[src/rtl/rv_soc_pkg.sv]
// Shared constants for the SoC program loader: FSM encodings, frame sync byte
// and default parameter values.
package rv_soc_pkg;

    localparam int          IMEM_BYTES_DEF  = 1024;
    localparam int          TIMEOUT_CYC_DEF = 100000;
    localparam int          RST_CYC_DEF     = 4;
    localparam logic [7:0]  SYNC_BYTE_DEF   = 8'hA5;

    localparam logic [2:0]  ST_RUN     = 3'd0;
    localparam logic [2:0]  ST_LEN_LO  = 3'd1;
    localparam logic [2:0]  ST_LEN_HI  = 3'd2;
    localparam logic [2:0]  ST_DATA    = 3'd3;
    localparam logic [2:0]  ST_CSUM    = 3'd4;
    localparam logic [2:0]  ST_RELEASE = 3'd5;
    localparam logic [2:0]  ST_ERR     = 3'd6;

endpackage

[src/rtl/rv_pgm_timeout.sv]
// Inter-byte gap timer: counts enabled cycles since the last load and flags
// expiry once TIMEOUT_CYC cycles have elapsed without a reload.
module rv_pgm_timeout
    import rv_soc_pkg::*;
#(
    parameter int TIMEOUT_CYC = TIMEOUT_CYC_DEF
) (
    input  logic clk,
    input  logic rst_n,
    input  logic i_load,
    input  logic i_enable,
    output logic o_expire
);

    logic [31:0] r_cnt;
    logic        w_expire;

    assign w_expire = i_enable && !i_load && (r_cnt == 32'(TIMEOUT_CYC - 1));
    assign o_expire = w_expire;

    always_ff @(posedge clk or negedge rst_n) begin
        if (!rst_n) begin
            r_cnt <= '0;
        end else if (i_load) begin
            r_cnt <= '0;
        end else if (i_enable && !w_expire) begin
            r_cnt <= r_cnt + 32'd1;
        end
    end

endmodule

[src/rtl/rv_pgm_loader.sv]
// UART program loader: receives SYNC, 16-bit LE length, payload and an 8-bit
// sum checksum, writes the payload into instruction memory, then pulses core
// reset. Define RV_PGM_LOADER_TIMEOUT_EN to abort frames on inter-byte gaps.
//
// rx handshake: rx_valid is a one-cycle strobe with no backpressure; every
// strobe is consumed in the cycle it is seen.
module rv_pgm_loader
    import rv_soc_pkg::*;
#(
    parameter int         IMEM_BYTES  = IMEM_BYTES_DEF,
    parameter logic [7:0] SYNC_BYTE   = SYNC_BYTE_DEF,
    parameter int         TIMEOUT_CYC = TIMEOUT_CYC_DEF,
    parameter int         RST_CYC     = RST_CYC_DEF
) (
    input  logic       sys_clk,
    input  logic       sys_rst,
    input  logic       rx_valid,
    input  logic [7:0] rx_data,
    output logic       hlt,
    output logic       pgm_mode,
    output logic       inst_mem_we,
    output logic [9:0] pgm_addr,
    output logic [7:0] pgm_data,
    output logic       core_rst,
    output logic       load_done,
    output logic       load_err,
    output logic [2:0] dbg_state
);

    logic [2:0]  r_state;
    logic        r_hlt, r_pgm_mode, r_we, r_core_rst, r_load_done, r_load_err;
    logic [9:0]  r_addr, r_idx;
    logic [7:0]  r_data, r_len_lo, r_csum;
    logic [15:0] r_len, r_rst_cnt;
    logic [15:0] w_len_rx;
    logic        w_len_bad, w_last, w_sync, w_in_frame, w_timeout;

    assign w_len_rx   = {rx_data, r_len_lo};
    assign w_len_bad  = (w_len_rx == 16'd0) || (w_len_rx > 16'(IMEM_BYTES));
    assign w_last     = ({6'd0, r_idx} == (r_len - 16'd1));
    assign w_sync     = rx_valid && (rx_data == SYNC_BYTE);
    assign w_in_frame = (r_state == ST_LEN_LO) || (r_state == ST_LEN_HI) ||
                        (r_state == ST_DATA)   || (r_state == ST_CSUM);

`ifdef RV_PGM_LOADER_TIMEOUT_EN
    rv_pgm_timeout #(
        .TIMEOUT_CYC (TIMEOUT_CYC)
    ) u_timeout (
        .clk      (sys_clk),
        .rst_n    (sys_rst),
        .i_load   (rx_valid),
        .i_enable (w_in_frame),
        .o_expire (w_timeout)
    );
`else
    assign w_timeout = 1'b0;
`endif

    always_ff @(posedge sys_clk or negedge sys_rst) begin
        if (!sys_rst) begin
            r_state     <= ST_RUN;
            r_hlt       <= 1'b0;
            r_pgm_mode  <= 1'b0;
            r_we        <= 1'b0;
            r_addr      <= '0;
            r_data      <= '0;
            r_core_rst  <= 1'b0;
            r_load_done <= 1'b0;
            r_load_err  <= 1'b0;
            r_idx       <= '0;
            r_len_lo    <= '0;
            r_len       <= '0;
            r_csum      <= '0;
            r_rst_cnt   <= '0;
        end else begin
            r_we        <= 1'b0;
            r_load_done <= 1'b0;
            case (r_state)
                ST_RUN: begin
                    if (w_sync) begin
                        r_state    <= ST_LEN_LO;
                        r_hlt      <= 1'b1;
                        r_pgm_mode <= 1'b1;
                    end
                end
                ST_LEN_LO: begin
                    if (rx_valid) begin
                        r_len_lo <= rx_data;
                        r_state  <= ST_LEN_HI;
                    end
                end
                ST_LEN_HI: begin
                    if (rx_valid) begin
                        r_len  <= w_len_rx;
                        r_idx  <= '0;
                        r_csum <= '0;
                        if (w_len_bad) begin
                            r_state    <= ST_ERR;
                            r_load_err <= 1'b1;
                        end else begin
                            r_state <= ST_DATA;
                        end
                    end
                end
                ST_DATA: begin
                    // A SYNC byte here is payload; only the length ends the frame.
                    if (rx_valid) begin
                        r_we   <= 1'b1;
                        r_addr <= r_idx;
                        r_data <= rx_data;
                        r_csum <= r_csum + rx_data;
                        r_idx  <= r_idx + 10'd1;
                        if (w_last) r_state <= ST_CSUM;
                    end
                end
                ST_CSUM: begin
                    if (rx_valid) begin
                        if (rx_data == r_csum) begin
                            r_state    <= ST_RELEASE;
                            r_core_rst <= 1'b1;
                            r_rst_cnt  <= '0;
                        end else begin
                            r_state    <= ST_ERR;
                            r_load_err <= 1'b1;
                        end
                    end
                end
                ST_RELEASE: begin
                    if (r_rst_cnt == 16'(RST_CYC - 1)) begin
                        r_core_rst  <= 1'b0;
                        r_hlt       <= 1'b0;
                        r_pgm_mode  <= 1'b0;
                        r_load_done <= 1'b1;
                        r_state     <= ST_RUN;
                    end else begin
                        r_rst_cnt <= r_rst_cnt + 16'd1;
                    end
                end
                ST_ERR: begin
                    if (w_sync) begin
                        r_state    <= ST_LEN_LO;
                        r_load_err <= 1'b0;
                    end
                end
                default: r_state <= ST_RUN;
            endcase
            // Gap expiry only matters when no byte arrived this cycle.
            if (w_in_frame && !rx_valid && w_timeout) begin
                r_state    <= ST_ERR;
                r_load_err <= 1'b1;
            end
        end
    end

    assign hlt         = r_hlt;
    assign pgm_mode    = r_pgm_mode;
    assign inst_mem_we = r_we;
    assign pgm_addr    = r_addr;
    assign pgm_data    = r_data;
    assign core_rst    = r_core_rst;
    assign load_done   = r_load_done;
    assign load_err    = r_load_err;
    assign dbg_state   = r_state;

endmodule

[config.mk]
export PLATFORM = asap7
export DESIGN_NAME = rv_pgm_loader
export DESIGN_NICKNAME = d
export VERILOG_FILES = /design/src/rtl/rv_soc_pkg.sv /design/src/rtl/rv_pgm_timeout.sv /design/src/rtl/rv_pgm_loader.sv
export SDC_FILE = /design/constraint.sdc
export NUM_CORES = 1
export LEC_CHECK = 0
export BUFFER_PORTS_ARGS = -buffer_cell BUFx2_ASAP7_75t_R
export CORE_UTILIZATION = 55
export CORNER = TC
export CTS_BUF_LIST = BUFx2_ASAP7_75t_R BUFx4_ASAP7_75t_R BUFx8_ASAP7_75t_R
export DETAILED_ROUTE_END_ITERATION = 16
export PLACE_DENSITY = 0.86
export SKIP_CTS_REPAIR_TIMING = 1
export SYNTH_ARGS = -nofsm -noshare
export SYNTH_HDL_FRONTEND = slang
export SYNTH_SLANG_ARGS = --single-unit
[constraint.sdc]
# times in ps, capacitances in fF
create_clock -name sys_clk -period 1040 [get_ports sys_clk]
set_input_delay 52 -clock sys_clk [delete_from_list [all_inputs] [get_ports sys_clk]]
set_output_delay 52 -clock sys_clk [all_outputs]
set_load 0.5 [all_outputs]
### Word-level counts from Yosys, hierarchy flattened

Cells that the tools add are included.
Widths: inputs -> output; s select.

* bits in registers: 84
* bits of input ports: 11
* output and inout bits: 27
* word-level logic and storage cells: 95

* add/sub/neg operators: 4
* magnitude comparators: 1
* equality and inequality tests: 23
* multiplexer cells: 36
* reductions and logical operators: 18

Operator list (count)
* $mux 16: 3
* $pmux 16 s2: 1
* $mux 3: 8
* $ne 2x2->1 const B: 11
* $mux 10: 2
* $pmux 10 s2: 1
* $pmux 3 s6: 1
* $add 16x1->16 const B: 1
* $eq 10x16->1: 1
* $eq 16x2->1 const B: 1
* $gt 16x11->1 const B: 1
* $logic_not 16->1: 1
* $mux 8: 2
* $pmux 8 s2: 1
* $sub 16x1->16 const B: 1
* $mux 1: 13
* $add 10x1->10 const B: 1
* $eq 3x3->1 const B: 3
* $add 8x8->8: 1
* $eq 8x8->1: 1
* $eq 8x8->1 const B: 1
* $reduce_and 4->1: 2
* $reduce_and 7->1: 1
* $eq 3x2->1 const B: 2
* 14 further kinds: 21

### Depth between registers and ports, before layout

Gate-level depths: netlist (run 1).

* depth after elaboration: 5
* gate-level depth with buffers: 10
* depth with buffers taken out: 9

### Least setup slack after synthesis (run 1)

Ideal clock, no wire load.

* path type: register to register
* from: register r_csum[5]
* to: register r_rst_cnt[15]
* library setup time: 18.8 ps
* data arrival time: 377.8 ps
* data required time: 1021.2 ps
* setup slack: 643.4 ps
* cell stages (with the launch flop): 9
* buffers on the path: 0
* clock period less this slack: 396.6 ps
* cells stage by stage: DFFASRHQNx1 XNOR2x2 OR4x1 OR3x1 AO211x2 OR4x1 OR4x1 XOR2x2 AND2x2

* word-level cells in the longest chain between the ends: 3

RTL lines
* start: declaration: line rv_pgm_loader.sv:33 `logic [7:0] r_data, r_len_lo, r_csum;`
* start signal: assignment: line rv_pgm_loader.sv:111 `r_csum <= r_csum + rx_data;`
* $eq 8x8->1: line rv_pgm_loader.sv:118 `if (rx_data == r_csum) begin`
* $ne 2x1->1 (no line)
* $reduce_and 4->1 (no line)
* end signal: assignment: line rv_pgm_loader.sv:136 `r_rst_cnt <= r_rst_cnt + 16'd1;`
* end: declaration: line rv_pgm_loader.sv:34 `logic [15:0] r_len, r_rst_cnt;`

No other way between the ends.
A chain may end at the register's enable or synchronous reset.

### Worst setup path in the final report (run 1)

* from: register r_state[0] (netlist: dbg_state[0])
* to: register r_addr[8] (netlist: pgm_addr[8])

* word-level cells in the longest chain between the ends: 2

RTL lines
* start: declaration: line rv_pgm_loader.sv:30 `logic [2:0] r_state;`
* start signal: assignment: line rv_pgm_loader.sv:61 `r_state <= ST_RUN;`
* start signal: assignment: line rv_pgm_loader.sv:81 `r_state <= ST_LEN_LO;`
* start signal: assignment: line rv_pgm_loader.sv:89 `r_state <= ST_LEN_HI;`
* $eq 3x2->1: line rv_pgm_loader.sv:78 `case (r_state)`
* $reduce_and 2->1 (no line)
* end signal: assignment: line rv_pgm_loader.sv:109 `r_addr <= r_idx;`
* end: declaration: line rv_pgm_loader.sv:32 `logic [9:0] r_addr, r_idx;`

No other way between the ends.

==> flow_summary_export.csv, run 1 <==
group,metric,value,unit
timing,max_slew_margin,16.1,%
layout,register_area,31.8,um^2
grt,grtUsagem2,21.3,%
timing,slew_viol_final,0,
clock_tree,root_buffer,"BUFx4",
timing,setup_ws,439,ps
grt,grt_pass1_vias,4599,
grt,grt_max_degree,85,
floorplan,die_w,13.5,um
worst_setup_path,cp-end-kind,"register",
place,dp_hpwl,949,um
route,first_iter_violations,108,
floorplan,rows,42,
grt,busiest_layer,"M2",
logic_synthesis,yosysSeqAreaShare,43.9,%
logic_synthesis,yosysTopAreaCell,"DFFASRHQNx1",
timing,setup_viol,0,
worst_setup_path,r2r_start,"dbg_state[0]$_DFFE_PN0P_",
worst_setup_path,critPathMaxStageDelay,163,ps
layout,multi_input_area,35.8,um^2
place,dp_worst_setup_slack,455,ps
min_path,min-delay-start,"rx_data[1]",
min_path,min_path_type,"input pin to register",
timing,skew,5.61,ps
floorplan,dieArea,182,um^2
layout,fin_nets,618,
logic_synthesis,yosysUniqueCellTypes,37,
worst_setup_path,path_max_fanout,31,
timing,fin_crit,601,ps
grt,grt-ovfl-total,0,
route,vias,4975,
worst_setup_path,crit_path_start,"dbg_state[0]$_DFFE_PN0P_",
timing,rsz0062_at_grt,"false",
logic_synthesis,ys_ff_latch,84,
run,cap_violations,0,
layout,areaGrowthSynthToFinish,11.0,%
logic_synthesis,synth_top_cells_by_count,"DFFASRHQNx1 (84), INVx1 (56), AND3x1 (47)",
power_and_ir_drop,power,0.428,mW
clock_tree,cts_buffers,9,
layout,fillCellCount,612,
logic_synthesis,syn_avg_cell_area,0.144,um^2
logic_synthesis,synth_area_leaders,"DFFASRHQNx1 (44%), AND3x1 (5.7%), AO21x1 (5.3%)",
worst_setup_path,worstPathCellList,"INVx1 -> NAND2x1 -> INVx1 -> NAND2x1 -> OA21x2",
timing,timing_worst_slew_pin_value,268,ps
floorplan,pin_count,38,
worst_setup_path,critical-path-slowest-cell,"DFFASRHQNx1",
clock_tree,clock_latency,67,ps
route,wl,1.32,mm
grt,grt_usage,9.21,%
worst_setup_path,required,1089,ps
power_and_ir_drop,ir_worst_vdd,0.00155,V
worst_setup_path,path_class,"register to register",
worst_setup_path,crit_buf_inv,2,
layout,diodes,0,
route,firstDrtPassIters,4,
logic_synthesis,yosysTopAreaCellShare,43.9,%
floorplan,start_util,55.9,%
route,ant_nets,0,
place,place_congestion,0.560,
route,post-route-drc-count,0,
grt,globalRoutem3Util,18.9,%
clock_tree,htree_levels,3,
outcome,run_status,"completed",
layout,drive_gt1_share,24.4,%
logic_synthesis,ys_async_sr_fraction,100,%
floorplan,fp.coreArea,130,um^2
clock_tree,clock_sinks,84,
clock_tree,cts_tree,"built",
place,io_buffers,37,
grt,m4_usage,2.05,%
route,viasPerCell,7.17,
clock_tree,path_clk_slew,30,ps
grt,grt_pass1_wl,2.16,mm
power_and_ir_drop,p_leak,51.1,nW
power_and_ir_drop,cellPowerDensity,5320,mW/mm^2
logic_synthesis,yosys_warnings,1,
worst_setup_path,setup.worst_path.start_class,"register",
timing,hold_viol,0,
timing,period_share,57.8,%
timing,setup_tns,0,ps
layout,final_core_util,62.0,%
logic_synthesis,synth.most_common_cell,"DFFASRHQNx1",
route,wl_per_cell,1.90,um
logic_synthesis,ys.flop_type,"DFFASRHQNx1",
floorplan,dieHeight,13.5,um
worst_setup_path,crit_family,"buffers and inverters",
worst_setup_path,critPathArrivalTime,650,ps
logic_synthesis,synthesis.area,72.5,um^2
clock_tree,cts_buffer_depth,2,
timing,fmax,1.66,GHz
logic_synthesis,synthCells,503,
==> final timing paths <==
| path | endpoint | slack (ps) | cells past startpoint |
|---|---|---|---|
| worst max register to register | pgm_addr[8]$_DFFE_PN0P_ | 439 | 5 |
| min in group asynchronous | r_rst_cnt[6]$_DFFE_PN0P_ | 42 | 2 |
| worst max-delay path | pgm_addr[8]$_DFFE_PN0P_ | 439 | 5 |
| worst min register to register | pgm_mode$_DFFE_PN0P_ | 57 | 1 |
| worst min-delay path | r_len[9]$_DFFE_PN0P_ | 15 | 2 |
| max in group asynchronous | pgm_data[5]$_DFFE_PN0P_ | 938 | 2 |
==> flip-flops by register name, indices dropped and copies added, names as in the netlist <==
register and count:
pgm_mode 1, r_len_lo 8, pgm_addr 10, r_rst_cnt 16, r_idx 10, r_csum 8, load_done 1, inst_mem_we 1
pgm_data 8, r_len 16, core_rst 1, dbg_state 3, load_err 1
==> through the flow <==
step | instance area [um^2] | hold WS, ps | instances
2_1_floorplan | 76.1 | 30.8 | 586
3_3_place_gp | 79.0 | 57.7 | 678
3_5_place_dp | 79.0 | 58.1 | 678
4_1_cts | 80.5 | 14.2 | 694
5_1_grt | 80.5 | 12.4 | 694
6_report | 80.5 | 15.3 | 694
==> area by class of cell <==
cell class              count  area share (%)
tie cells                  84            4.56
clock inverters             7           0.779
inverters                  56            3.04
flip-flops and latches     84            39.6
repair buffers             38            3.46
clock buffers               9            1.14
well taps                  84            3.04
multi-input cells         332            44.4
==> layer usage <==
layer | vias up | routed length [um]
M1 | 1836 | -
M3 | 334 | 676
M2 | 2770 | 456
M7 | - | 0
M5 | 0 | 31
M6 | 0 | 0
M4 | 35 | 156
==> where the power goes <==
part           switching, mW  internal, mW
combinational         0.0892         0.106
clock                 0.0364        0.0191
sequential            0.0459         0.132
total                  0.171         0.257
==> layout by cell type, fill, tap and decap left out, types with 3 or more instances in the layout <==
cell type and instances:
AND3x1 47, NAND2x1 32, AO22x1 4, BUFx2 37, BUFx4 9, AO21x1 44
INVx3 3, OAI21x1 12, OR3x1 19, OR2x2 4, XOR2x2 15, AO221x1 4
OR5x1 4, NOR2x1 21, XNOR2x2 23, INVx1 56, DFFASRHQNx1 84, AND4x1 13
OA211x2 4, OA21x2 20, AND2x2 19, AOI21x1 14, OR4x1 11, AND5x1 4
TIEHIx1 84
==> cell families (layout without fill, tap and decap cells) <==
logic type | count (synthesis) | after routing | synth area share [%]
compound gates | 114 | 114 | 17.5
fa+ha+maj | 3 | 3 | 0.744
buf+inv | 86 | 110 | 6.70
xor+xnor | 38 | 38 | 8.41
flops | 84 | 84 | 43.9
other cells | 1 | 84 | 0.0603
simple gates | 177 | 177 | 22.6
Power figures use the tool's default switching activity.
==> run 2: changes to the inputs <==
- ABC_AREA: unset -> 1
- PLACE_DENSITY: 0.86 -> 0.89
- clock period: 1040 -> 490 ps (I/O delays scaled with it)
==> run 2 against run 1 <==
- die area up 7.5%
- flip-flop and latch count is the same
- area after synthesis grew 8.8%
- register-to-register slack got worse by 330 ps
- non-clock buffer count rose by 16
- combinational power increased to 2.7 times the previous value
- clock skew down 1.1 ps
- via count up 4.2%
- critical endpoint is now r_csum[7]$_DFFE_PN0P_
==> flow_summary_export.csv, run 2 <==
group,metric,value,unit
clock_tree,cts_tree,"built",
route,wl_per_cell,1.68,um
layout,final_common_cell,"NOR2x1",
grt,grt_pass1_vias,4882,
logic_synthesis,ys_async_sr_fraction,100,%
logic_synthesis,synth_area_leaders,"DFFASRHQNx1 (40%), NOR2x1 (10%), NAND2x1 (7.1%)",
floorplan,fp.coreArea,142,um^2
power_and_ir_drop,pwr-share-clk,11.5,%
power_and_ir_drop,pwr-share-comb,51.2,%
layout,fillCellCount,681,
power_and_ir_drop,power_switching_share,44.9,%
timing,slew_viol_final,0,
logic_synthesis,yosys_warnings,1,
power_and_ir_drop,p_leak,57.8,nW
layout,final_core_util,63.0,%
power_and_ir_drop,cellPowerDensity,11400,mW/mm^2
route,wl,1.35,mm
route,first_iter_violations,89,
logic_synthesis,ys_ff_latch,84,
outcome,run_status,"completed",
layout,top_regs,"r_len (16), r_rst_cnt (16)",
logic_synthesis,synth_top_cells_by_count,"NOR2x1 (91), DFFASRHQNx1 (84), INVx1 (84)",
clock_tree,cts_buffer_depth,2,
logic_synthesis,synth.most_common_cell,"NOR2x1",
route,viasPerCell,6.47,
layout,multi_input_area,41.5,um^2
route,firstDrtPassIters,4,
route,ant_nets,0,
floorplan,die_w,14.0,um
worst_setup_path,path_max_fanout,20,
worst_setup_path,critPathMaxStageDelay,93,ps
logic_synthesis,ys.flop_type,"DFFASRHQNx1",
logic_synthesis,yosysUniqueCellTypes,37,
timing,max_slew_margin,29.0,%
worst_setup_path,critPathArrivalTime,430,ps
run,cap_violations,0,
clock_tree,path_clk_slew,26,ps
worst_setup_path,cp-end-kind,"register",
logic_synthesis,synthesis.area,78.9,um^2
place,place_congestion,0.568,
power_and_ir_drop,power_frac_seq,37.3,%
timing,skew,4.46,ps
layout,diodes,0,
logic_synthesis,yosysTopAreaCell,"DFFASRHQNx1",
route,post-route-drc-count,0,
floorplan,rows,44,
clock_tree,cts_buffers,9,
grt,grt-ovfl-total,0,
logic_synthesis,yosysTopAreaCellShare,40.4,%
floorplan,start_util,55.6,%
layout,fin_nets,722,
timing,fin_crit,381,ps
layout,drive_gt1_share,21.3,%
place,dp_hpwl,1.04,mm
grt,grt_usage,8.82,%
timing,setup_tns,0,ps
worst_setup_path,worstPathCellList,"INVx4 -> NAND2x2 -> NOR2x2 -> NAND2x2 -> INVx1 -> OR3x1 -> OAI21x1",
logic_synthesis,yosysSeqAreaShare,40.4,%
layout,areaGrowthSynthToFinish,13.3,%
clock_tree,clock_latency,66,ps
logic_synthesis,syn_avg_cell_area,0.136,um^2
grt,grt_pass1_wl,2.23,mm
floorplan,dieHeight,14.0,um
floorplan,dieArea,195,um^2
worst_setup_path,path_class,"register to register",
power_and_ir_drop,switching_power,0.458,mW
clock_tree,root_buffer,"BUFx4",
logic_synthesis,synthCells,580,
worst_setup_path,setup.worst_path.start_class,"register",
power_and_ir_drop,intPower,0.563,mW
worst_setup_path,critPathMostFrequentCell,"NAND2x2",
clock_tree,htree_levels,3,
worst_setup_path,critical-path-slowest-cell,"INVx1",
floorplan,pin_count,38,
place,io_buffers,37,
timing,period_share,77.8,%
timing,hold_viol,0,
grt,grt_max_degree,71,
min_path,min_path_type,"input pin to register",
power_and_ir_drop,ir_worst_vdd,0.00293,V
worst_setup_path,required,538,ps
layout,register_area,31.8,um^2
timing,rsz0062_at_grt,"false",
clock_tree,clock_sinks,84,
timing,setup_viol,0,
route,vias,5186,
timing,fmax,2.62,GHz
layout,most-common-layout-cells,"NOR2x1 (91), INVx1 (84), DFFASRHQNx1 (84), TIEHIx1 (84), NAND2x1 (64)",
timing,timing_worst_slew_pin_value,227,ps
[run 2: cell count changes after synthesis, sizes merged, moves of 11 or more]
| cell | previous run | this run |
|---|---|---|
| NOR2 | 21 | 94 |
| NAND2 | 32 | 68 |
| INV | 56 | 89 |
| AND3 | 47 | 21 |
| BUF | 30 | 19 |
| OAI22 | 2 | 13 |
| OR4 | 11 | 0 |
[run 2: worst paths after layout]
| kind | from | to | slack (ps) | cells after the start |
|---|---|---|---|---|
| max | dbg_state[1]$_DFFE_PN0P_ | r_csum[7]$_DFFE_PN0P_ | 109 | 7 |
| min | rx_data[1] | r_len_lo[1]$_DFFE_PN0P_ | 4 | 3 |
| max reg2reg | dbg_state[1]$_DFFE_PN0P_ | r_csum[7]$_DFFE_PN0P_ | 109 | 7 |
| min reg2reg | r_rst_cnt[13]$_DFFE_PN0P_ | r_rst_cnt[13]$_DFFE_PN0P_ | 55 | 1 |
| max in group asynchronous | sys_rst | pgm_data[0]$_DFFE_PN0P_ | 392 | 4 |
| min in group asynchronous | sys_rst | r_rst_cnt[9]$_DFFE_PN0P_ | 7 | 4 |
[run 2: final cells by class]
cell class | instances | area share (%)
clock inverter | 5 | 0.701
clock buffer | 11 | 1.31
multi-input combinational | 387 | 46.4
tie | 84 | 4.11
inverter | 89 | 4.50
timing repair buffer | 54 | 4.44
tap | 88 | 2.87
sequential | 84 | 35.6
[run 2: cell families (layout without fill, tap and decap cells)]
group,after synthesis,after routing,synth area share [%]
compound gates,119,119,16.3
xor+xnor,40,40,8.13
fa+ha+maj,3,3,0.684
buf+inv,108,159,6.97
flops,84,84,40.4
other cells,1,84,0.0554
simple gates,225,225,27.5
[run 2: critical path: cells and delay by family (launching register included)]
| family | cells | cell delay, ps |
|---|---|---|
| compound gates | 1 | 10 |
| buf+inv | 2 | 112 |
| flops | 1 | 87 |
| simple gates | 4 | 146 |
[run 2: per-layer routing]
layer	global-route usage (%)	wire [um]
M2	18.8	472
M3	19.4	728
M4	1.82	113
M5	2.64	34
M6	0	0
M7	0	0
[run 2: per-stage QoR]
step	setup slack, ps	instance area [um^2]	power, mW	hold slack (ps)	std cells
after detailed placement	114	86.5	0.905	33.4	771
after global routing	96.4	89.4	1.06	-0.0750	802
after CTS	114	88.3	1.02	-41.3	787
after global placement	125	86.5	0.891	33.6	771
after floorplan	168	82.5	0.838	3.34	663
final	109	89.4	1.02	3.82	802
[run 2: power groups by stage]
| stage | clock (mW) | sequential, mW | combinational (mW) |
|---|---|---|---|
| finish | 0.117 | 0.382 | 0.523 |
| detailed placement | 0 | 0.387 | 0.518 |
| CTS | 0.119 | 0.382 | 0.521 |
| global route | 0.124 | 0.388 | 0.549 |
| global placement | 0 | 0.384 | 0.507 |
| floorplan | 0 | 0.363 | 0.476 |
==> run 3: changes to the inputs <==
- ABC_AREA: 1 -> 0
- clock period: 490 -> 325 ps (I/O delays scaled with it)
==> run 3 against run 2 <==
- the run now ends with negative setup slack unresolved
- sequential share of layout area fell by 0.50 points
- flip-flop and latch count did not move
- core utilization rose by 6.8 points
- critical path type unchanged
- critical endpoint is now dbg_state[1]$_DFFE_PN0P_
==> flow_summary_export.csv, run 3 (synthesized netlist as in run 1, its figures left out) <==
group,metric,value,unit
timing,rsz0062_at_grt,"true",
place,io_buffers,37,
clock_tree,htree_levels,3,
timing,setup_ws,-50.7,ps
power_and_ir_drop,intPower,0.940,mW
route,viasPerCell,6.82,
layout,multi_input_area,35.8,um^2
route,post-route-drc-count,0,
timing,hold_viol,0,
timing,fin_crit,376,ps
layout,register_area,31.8,um^2
clock_tree,cts_tree,"built",
timing,slew_viol_final,0,
worst_setup_path,required,385,ps
route,firstDrtPassIters,4,
layout,most-common-layout-cells,"BUFx3 (97), DFFASRHQNx1 (84), TIEHIx1 (84)",
worst_setup_path,cp-end-kind,"register",
clock_tree,clock_sinks,84,
place,place_congestion,0.559,
power_and_ir_drop,switching_power,0.578,mW
power_and_ir_drop,power,1.52,mW
layout,drive_gt1_share,36.4,%
power_and_ir_drop,ir_worst_vdd,0.00590,V
layout,fillCellCount,573,
timing,setup_viol,18,
grt,grt_usage,10.2,%
layout,areaGrowthSynthToFinish,25.0,%
floorplan,dieHeight,13.5,um
timing,hold_slack,5.80,ps
route,dr_wl_m4,149,um
route,m2Wirelength,492,um
power_and_ir_drop,p_leak,68.8,nW
worst_setup_path,path_max_fanout,7,
clock_tree,cts_buffers,9,
route,ant_nets,0,
power_and_ir_drop,cellPowerDensity,16700,mW/mm^2
outcome,run_status,"finished with violations",
layout,fin_nets,731,
grt,grt_max_degree,85,
floorplan,rows,42,
power_and_ir_drop,power_switching_share,38.1,%
floorplan,fp.coreArea,130,um^2
layout,top_regs,"r_len (16), r_rst_cnt (16)",
timing,max_slew_margin,55.5,%
grt,grt_pass1_wl,2.38,mm
power_and_ir_drop,power_frac_seq,32.5,%
worst_setup_path,critPathMostFrequentCell,"OA21x2",
timing,fmax,2.66,GHz
timing,timing_worst_slew_pin_value,143,ps
worst_setup_path,critPathArrivalTime,435,ps
layout,diodes,0,
worst_setup_path,critical-path-slowest-cell,"DFFASRHQNx1",
worst_setup_path,critPathMaxStageDelay,67,ps
min_path,min_path_type,"input pin to asynchronous set/reset pin",
power_and_ir_drop,pwr-share-comb,56.0,%
floorplan,die_w,13.5,um
worst_setup_path,setup.worst_path.start_class,"register",
floorplan,pin_count,38,
layout,final_common_cell,"BUFx3",
clock_tree,clock_latency,67,ps
floorplan,start_util,55.9,%
route,vias,5504,
power_and_ir_drop,pwr-share-clk,11.5,%
timing,skew,4.72,ps
route,wl,1.48,mm
worst_setup_path,path_class,"register to register",
run,cap_violations,0,
floorplan,dieArea,182,um^2
grt,grt_pass1_vias,5147,
place,dp_hpwl,1.10,mm
timing,period_share,116,%
route,wl_per_cell,1.84,um
route,first_iter_violations,128,
grt,grt-ovfl-total,0,
timing,setup_tns,-384,ps
clock_tree,path_clk_slew,27,ps
worst_setup_path,worstPathCellList,"AND5x2 -> AND4x1 -> XNOR2x2 -> OA21x2 -> OR5x1 -> OA21x2 -> OR3x1 -> OA211x2",
route,route.m3.wl,802,um
clock_tree,cts_buffer_depth,2,
clock_tree,root_buffer,"BUFx4",
outcome,violations,"negative setup slack",
-- run 3: cell count changes in the layout (fill, tap and decap cells not counted), sizes merged, moves of 10 or more --
cell   before  now
INV        93   61
NAND3      12    2
AND4        3   13
OR3         9   19
BUF        65  162
NAND2      68   32
AND3       21   47
AND2        9   19
OR4         0   11
OAI22      13    2
NOR2       94   21
-- run 3: layout make-up --
type                            count  share of cell area, %
Clock buffer                       11                   1.17
Clock inverter                      5                  0.499
Inverter                           56                   2.70
Multi-Input combinational cell    332                   39.5
Sequential cell                    84                   35.1
Tap cell                           84                   2.70
Tie cell                           84                   4.05
Timing Repair Buffer              151                   14.3
-- run 3: metal layers --
layer / global-route usage (%) / share of wire (%) / up-vias
M7: 0 / 0 / -
M6: 0 / 0 / 0
M5: 3.16 / 2.6 / 2
M4: 2.03 / 10 / 46
M3: 22.5 / 54 / 367
M2: 22.0 / 33 / 3028
M1: - / - / 2061
-- run 3: power groups by stage --
stage                     combinational (mW)  sequential (mW)  clock (mW)
after global routing                   0.886            0.500       0.185
after CTS                              0.835            0.493       0.175
after detailed placement               0.832            0.502           0
final                                  0.850            0.493       0.175
after global placement                 0.814            0.498           0
after floorplan                        0.578            0.523           0
-- run 3: worst max-delay path: cells and delay by family (launching register included) --
| kind | cells | cell delay, ps |
|---|---|---|
| xor+xnor | 1 | 37 |
| compound gates | 3 | 87 |
| flops | 1 | 67 |
| simple gates | 4 | 176 |
-- run 3: metrics by stage --
step                instance area, um^2  cells  util [%]  worst slack (ps)
floorplan                          76.2    586         -             -65.1
global placement                   87.3    771      67.3             -44.2
detailed placement                 87.3    771      67.3             -49.8
CTS                                88.9    787      68.4             -56.5
global route                       90.6    807      69.8             -56.9
finish                             90.6    807      69.8             -50.7
-- run 3: worst paths after layout --
| kind | start | endpoint | slack [ps] | cells past startpoint |
|---|---|---|---|---|
| max in group asynchronous | sys_rst | r_idx[8]$_DFFE_PN0P_ | 274 | 4 |
| max reg2reg | r_len[2]$_DFFE_PN0P_ | dbg_state[1]$_DFFE_PN0P_ | -51 | 8 |
| max | r_len[2]$_DFFE_PN0P_ | dbg_state[1]$_DFFE_PN0P_ | -51 | 8 |
| min reg2reg | pgm_addr[0]$_DFFE_PN0P_ | pgm_addr[0]$_DFFE_PN0P_ | 57 | 1 |
| min in group sys_clk | rx_data[1] | r_len[9]$_DFFE_PN0P_ | 11 | 4 |
| min | sys_rst | r_rst_cnt[13]$_DFFE_PN0P_ | 6 | 4 |
